### config.mk
export PLATFORM = asap7
export DESIGN_NAME = dma_ctrl
export DESIGN_NICKNAME = d
export VERILOG_FILES = /design/src/rtl/dma_ctrl.sv
export SDC_FILE = /design/constraint.sdc
export NUM_CORES = 1
export LEC_CHECK = 0
export ABC_AREA = 1
export BUFFER_PORTS_ARGS = -buffer_cell BUFx2_ASAP7_75t_R
export CAP_MARGIN = 0
export CORE_ASPECT_RATIO = 1.75
export CORE_MARGIN = 2
export CORE_UTILIZATION = 35
export CORNER = BC
export CTS_CLUSTER_DIAMETER = 40
export DETAILED_ROUTE_END_ITERATION = 16
export GPL_TIMING_DRIVEN = 0
export SLEW_MARGIN = 10
export SYNTH_ARGS = -nofsm -noshare
export SYNTH_HDL_FRONTEND = slang
export SYNTH_SLANG_ARGS = --single-unit
### constraint.sdc
# times in ps, capacitances in fF
create_clock -name clk -period 600 [get_ports clk]
set_input_delay 0 -clock clk [delete_from_list [all_inputs] [get_ports clk]]
set_output_delay 0 -clock clk [all_outputs]
set_load 2 [all_outputs]
### src/rtl/dma_ctrl.sv
// dma_ctrl: single-channel word-copy DMA engine.
//   Slave port (S_*): 16-word register window programmed by the CPU-side master.
//     0x0 SRC, 0x1 DST, 0x2 SIZE, 0x3 CTRL (wo: b0 START, b1 CLR_DONE),
//     0x4 STATUS (ro: b0 BUSY, b1 DONE, [15:8] remaining count). Reads are
//     registered: S_dout updates one edge after a read select.
//   Master port (M_*): copies SIZE words SRC->DST, three cycles per word once
//     granted. M_req is held from REQ through the last WRITE so the arbiter
//     keeps the bus locked for the whole job.
//   irq: level interrupt, mirrors DONE.
module dma_ctrl #(
  parameter int DATA_WIDTH = 32,
  parameter int ADDR_WIDTH = 8,
  parameter int CNT_WIDTH  = 8
) (
  input  logic                  clk,
  input  logic                  reset_n,
  input  logic                  S_sel,
  input  logic                  S_wr,
  input  logic [ADDR_WIDTH-1:0] S_address,
  input  logic [DATA_WIDTH-1:0] S_din,
  output logic [DATA_WIDTH-1:0] S_dout,
  output logic                  M_req,
  output logic                  M_wr,
  output logic [ADDR_WIDTH-1:0] M_address,
  output logic [DATA_WIDTH-1:0] M_dout,
  input  logic                  M_grant,
  input  logic [DATA_WIDTH-1:0] M_din,
  output logic                  irq
);

  typedef enum logic [2:0] {IDLE, REQ, READ, CAPTURE, WRITE, FINISH} state_t;

  localparam logic [3:0] OFF_SRC    = 4'h0;
  localparam logic [3:0] OFF_DST    = 4'h1;
  localparam logic [3:0] OFF_SIZE   = 4'h2;
  localparam logic [3:0] OFF_CTRL   = 4'h3;
  localparam logic [3:0] OFF_STATUS = 4'h4;

  state_t                state, state_nxt;
  logic [ADDR_WIDTH-1:0] src_reg, dst_reg, src_ptr, dst_ptr, addr_hold;
  logic [CNT_WIDTH-1:0]  size_reg, count;
  logic [DATA_WIDTH-1:0] buffer, dout_hold, rdata;
  logic                  done;

  logic [3:0] offs;
  logic       wr_en, rd_en, busy, start, clr_done, xfer;

  // Only the low nibble of the address and the low data bits are decoded.
  logic unused_bits;
  assign unused_bits = ^{S_address[ADDR_WIDTH-1:4], S_din};

  assign offs     = S_address[3:0];
  assign wr_en    = S_sel & S_wr;
  assign rd_en    = S_sel & ~S_wr;
  assign busy     = (state != IDLE);
  assign start    = wr_en && (offs == OFF_CTRL) && S_din[0] && !busy;
  assign clr_done = wr_en && (offs == OFF_CTRL) && S_din[1];
  assign xfer     = (state == WRITE) && M_grant;
  assign irq      = done;

  always_comb begin
    rdata = '0;
    case (offs)
      OFF_SRC:  rdata[ADDR_WIDTH-1:0] = src_reg;
      OFF_DST:  rdata[ADDR_WIDTH-1:0] = dst_reg;
      OFF_SIZE: rdata[CNT_WIDTH-1:0]  = size_reg;
      OFF_STATUS: begin
        rdata[0]            = busy;
        rdata[1]            = done;
        rdata[8 +: CNT_WIDTH] = count;
      end
      default: rdata = '0;
    endcase
  end

  always_ff @(posedge clk or negedge reset_n) begin
    if (!reset_n) state <= IDLE;
    else          state <= state_nxt;
  end

  // Address/data are driven only in READ/WRITE; every other state replays the
  // last driven value so the bus sees stable lines when the engine is idle.
  always_comb begin
    state_nxt = state;
    M_req     = 1'b0;
    M_wr      = 1'b0;
    M_address = addr_hold;
    M_dout    = dout_hold;
    case (state)
      IDLE:    if (start && size_reg != '0) state_nxt = REQ;
      REQ: begin
        M_req = 1'b1;
        if (M_grant) state_nxt = READ;
      end
      READ: begin
        M_req     = 1'b1;
        M_address = src_ptr;
        if (M_grant) state_nxt = CAPTURE;
      end
      CAPTURE: begin
        M_req     = 1'b1;
        // Losing the grant here means the read data is not trustworthy: reissue.
        state_nxt = M_grant ? WRITE : READ;
      end
      WRITE: begin
        M_req     = 1'b1;
        M_wr      = 1'b1;
        M_address = dst_ptr;
        M_dout    = buffer;
        if (M_grant) state_nxt = (count != CNT_WIDTH'(1)) ? READ : FINISH;
      end
      FINISH:  state_nxt = IDLE;
      default: state_nxt = IDLE;
    endcase
  end

  always_ff @(posedge clk or negedge reset_n) begin
    if (!reset_n) begin
      src_reg   <= '0;
      dst_reg   <= '0;
      size_reg  <= '0;
      count     <= '0;
      src_ptr   <= '0;
      dst_ptr   <= '0;
      buffer    <= '0;
      addr_hold <= '0;
      dout_hold <= '0;
      done      <= 1'b0;
      S_dout    <= '0;
    end else begin
      addr_hold <= M_address;
      dout_hold <= M_dout;

      // Config is frozen while busy. Writing SIZE also loads the remaining
      // count so STATUS reflects the programmed length before START.
      if (wr_en && !busy) begin
        case (offs)
          OFF_SRC:  src_reg <= S_din[ADDR_WIDTH-1:0];
          OFF_DST:  dst_reg <= S_din[ADDR_WIDTH-1:0];
          OFF_SIZE: begin
            size_reg <= S_din[CNT_WIDTH-1:0];
            count    <= S_din[CNT_WIDTH-1:0];
          end
          default: ;
        endcase
      end

      // START outranks CLR_DONE in the same write.
      if (start) begin
        if (size_reg == '0) begin
          done <= 1'b1;
        end else begin
          src_ptr <= src_reg;
          dst_ptr <= dst_reg;
          count   <= size_reg;
          done    <= 1'b0;
        end
      end else if (clr_done) begin
        done <= 1'b0;
      end

      if (state == CAPTURE && M_grant) buffer <= M_din;

      if (xfer) begin
        src_ptr <= src_ptr + 1'b1;
        dst_ptr <= dst_ptr + 1'b1;
        count   <= count - 1'b1;
      end

      if (state == FINISH) done <= 1'b1;

      if (rd_en) S_dout <= rdata;
    end
  end

endmodule
==> metrics <==
fillers approximately 1700; Boundary Pins 152; drc violations 0; first-pass GRT wire length 4.39 mm; Reg power frac 0.318; die area 473 sq um; HPWL after detailed placement 2.13 mm; initial core utilization 0.358; Most Crowded Layer GR M3; via/cell ratio 5.86; number of global-route vias before repair 8015; PwrDens 11300 nW/um^2; I/O Buffers around 110; commonest cells in the netlist DFFASRHQNx1, INVx1, AO21x1, NOR2x1, AND3x1; clk sink count 140; Internal 1.11 mW; post-synthesis xor/xnor area fraction 0.0133; Setup CP Type reg2out; Peak VDD IR 0.00323 V; Post-CTS Hold Buffers between 150 and 200; Net Sw Power 577 uW; Post-Route WL 2.82 mm; Yosys cell types 30; unrepaired setup endpoints after global routing no; share of cells above drive strength 1 0.342; GRT Total Usage 0.0739; MaxCap Viol Count 0; Yosys top cell area share 0.489; WP data required approximately 600 ps; deepest clock path buffer count 2; Simple-Gate Fraction of Synth Area 0.211; Setup Skew approximately 4.7 ps; maximum achievable frequency 3390 MHz; largest family of logic cells by synthesized area simple AND/OR/NAND/NOR gates; H-tree levels 4; remaining antenna violation count 0; #FFs+latches synth 140; slew margin rel. 0.513; syn avg cell area about 0.14 sq um; WL per Instance 1.99 um; Finished Layout Cells ~1400; Synth Cell Area 109 sq um; largest net degree at the start of global routing 59; grt total ovfl 0; Primary FF master, synth DFFASRHQNx1; biggest regs buffer (32), dout_hold (32), S_dout (16); status complete, no violations; endpoint kind of the worst setup timing path output pin; ys async rst share 1.00; M4 usage 0.0228; area leader, netlist DFFASRHQNx1; antenna fix cells 0; Seq/Total Area, Yosys 0.489; clk root buf BUFx8; worst min path class in2reg; area delta synth->final 37.1%; placed insts 1214; Clock Latency Late Sink 60 ps; setup violators final 0; Worst Path Max Fanout 10; GR Util M2 0.142; Cells after Synth 781; Num CTS Buffers 17; setup TNS 0 ps; Final Net Count between 1000 and 1500; final hold vios 0; fin. max-slew vios 0; core area 304 sq um; CTS tree built; DRT Pass-1 Iters 3; Vert. Die Dim 27.3 um; compound-cell area share of the yosys netlist 0.194; Leak 77.2 nW; most frequent cell after synthesis DFFASRHQNx1; GPL Wtd Cong 0.549; FP Rows 85; minimum clock period after layout 295 ps; M3 GRT Util 0.168; Yosys Warn Count 1; period utilization 0.492; Sw Ratio 0.341; clock share of power 0.295; adder-cell area share of the yosys netlist 0; Initial DRC Count 114; Setup crit start kind register; Comb pwr share 0.388; largest cells by area after synthesis DFFASRHQNx1, AO21x1, NOR2x1, INVx1, AND3x1; Worst-Margin Slew roughly 160 ps; CTS resizes 0; Clock Pin Slew Worst Setup and Hold Paths 9 ps; Die W 17.3 um; Worst EP arrival approximately 300 ps; via count 8321; post-CTS setup buffers 0
## area by class of cell
class / instances / area, sq um / area share
tie: 156 / 6.82 / 0.0458
sequential: 140 / 53.1 / 0.356
multi-input combinational: 457 / 45.4 / 0.305
buffer: 50 / 4.21 / 0.0283
tap: 170 / 4.96 / 0.0333
clock buffer: 29 / 7.23 / 0.0486
clock inverter: 3 / 0.219 / 0.00147
timing repair buffer: 283 / 21.2 / 0.142
inverter: 132 / 5.83 / 0.0392
## layer usage
layer / routed length, um / up-vias / share of wire
M4: 198 / 72 / 0.070
M2: 983 / 4661 / 0.35
M7: 0 / - / 0
M3: 1540 / 350 / 0.55
M1: - / 3238 / -
M6: 0 / 0 / 0
M5: 96 / 0 / 0.034
## worst max-delay path: stages (launching register included)
cell,delay [ps]
DFFASRHQNx1,57
INVx1,33
AND3x1,41
NOR2x1,34
AO22x1,30
AO21x1,21
BUFx2,18
## through the flow
step                worst slack [ps]  instance area (sq um)  hold WS [ps]  power, mW   util
floorplan                        391                    115         -16.9      0.997      -
global placement                 366                    128          17.7       1.12  0.422
detailed placement               366                    129          11.1       1.13  0.424
CTS                              301                    149         0.129       1.70  0.490
global route                     293                    149          1.80       1.75  0.490
finish                           305                    149          2.41       1.69  0.490
## kinds of logic after synthesis
kind of cell	count (synthesis)
xor gates and xnor gates	9
DFF	140
buffers and inverters	182
and+or+nand+nor	243
AOI/OAI and AO/OA	205
other	2
## power by group through the flow
stage / logic (mW) / registers, mW / clock network, mW
final: 0.655 / 0.537 / 0.498
after global placement: 0.579 / 0.542 / 0
after detailed placement: 0.583 / 0.542 / 0
after floorplan: 0.463 / 0.534 / 0
after CTS: 0.658 / 0.537 / 0.504
after global routing: 0.691 / 0.543 / 0.515
## worst paths after layout
path / cells after the start / from / slack (ps) / endpoint
max: 6 / state[1] / 305 / M_address[0]
min: 6 / S_din[4] / 2 / src_reg[4]
max reg2reg: 7 / state[2] / 362 / src_ptr[1]
min reg2reg: 1 / S_dout[3] / 40 / S_dout[3]
max in group asynchronous: 6 / reset_n / 493 / S_dout[10]
min in group asynchronous: 5 / reset_n / 5 / dout_hold[22]
## cell usage in the layout, fill, tap and decap left out, types with 4 or more instances in the layout
cell,n
AND2x2,20
AND3x1,52
AND4x1,5
AO21x1,113
AO221x1,4
AO22x1,5
AOI21x1,25
AOI22x1,16
BUFx12,4
BUFx16f,18
BUFx2,327
BUFx8,5
DFFASRHQNx1,140
INVx1,130
NAND2x1,51
NAND2x2,16
NAND3x1,5
NOR2x1,85
OA21x2,14
OAI21x1,28
OR4x1,4
TIEHIx1,140
TIELOx1,16
XOR2x2,9
No activity file was read; power rests on OpenSTA's default activity.
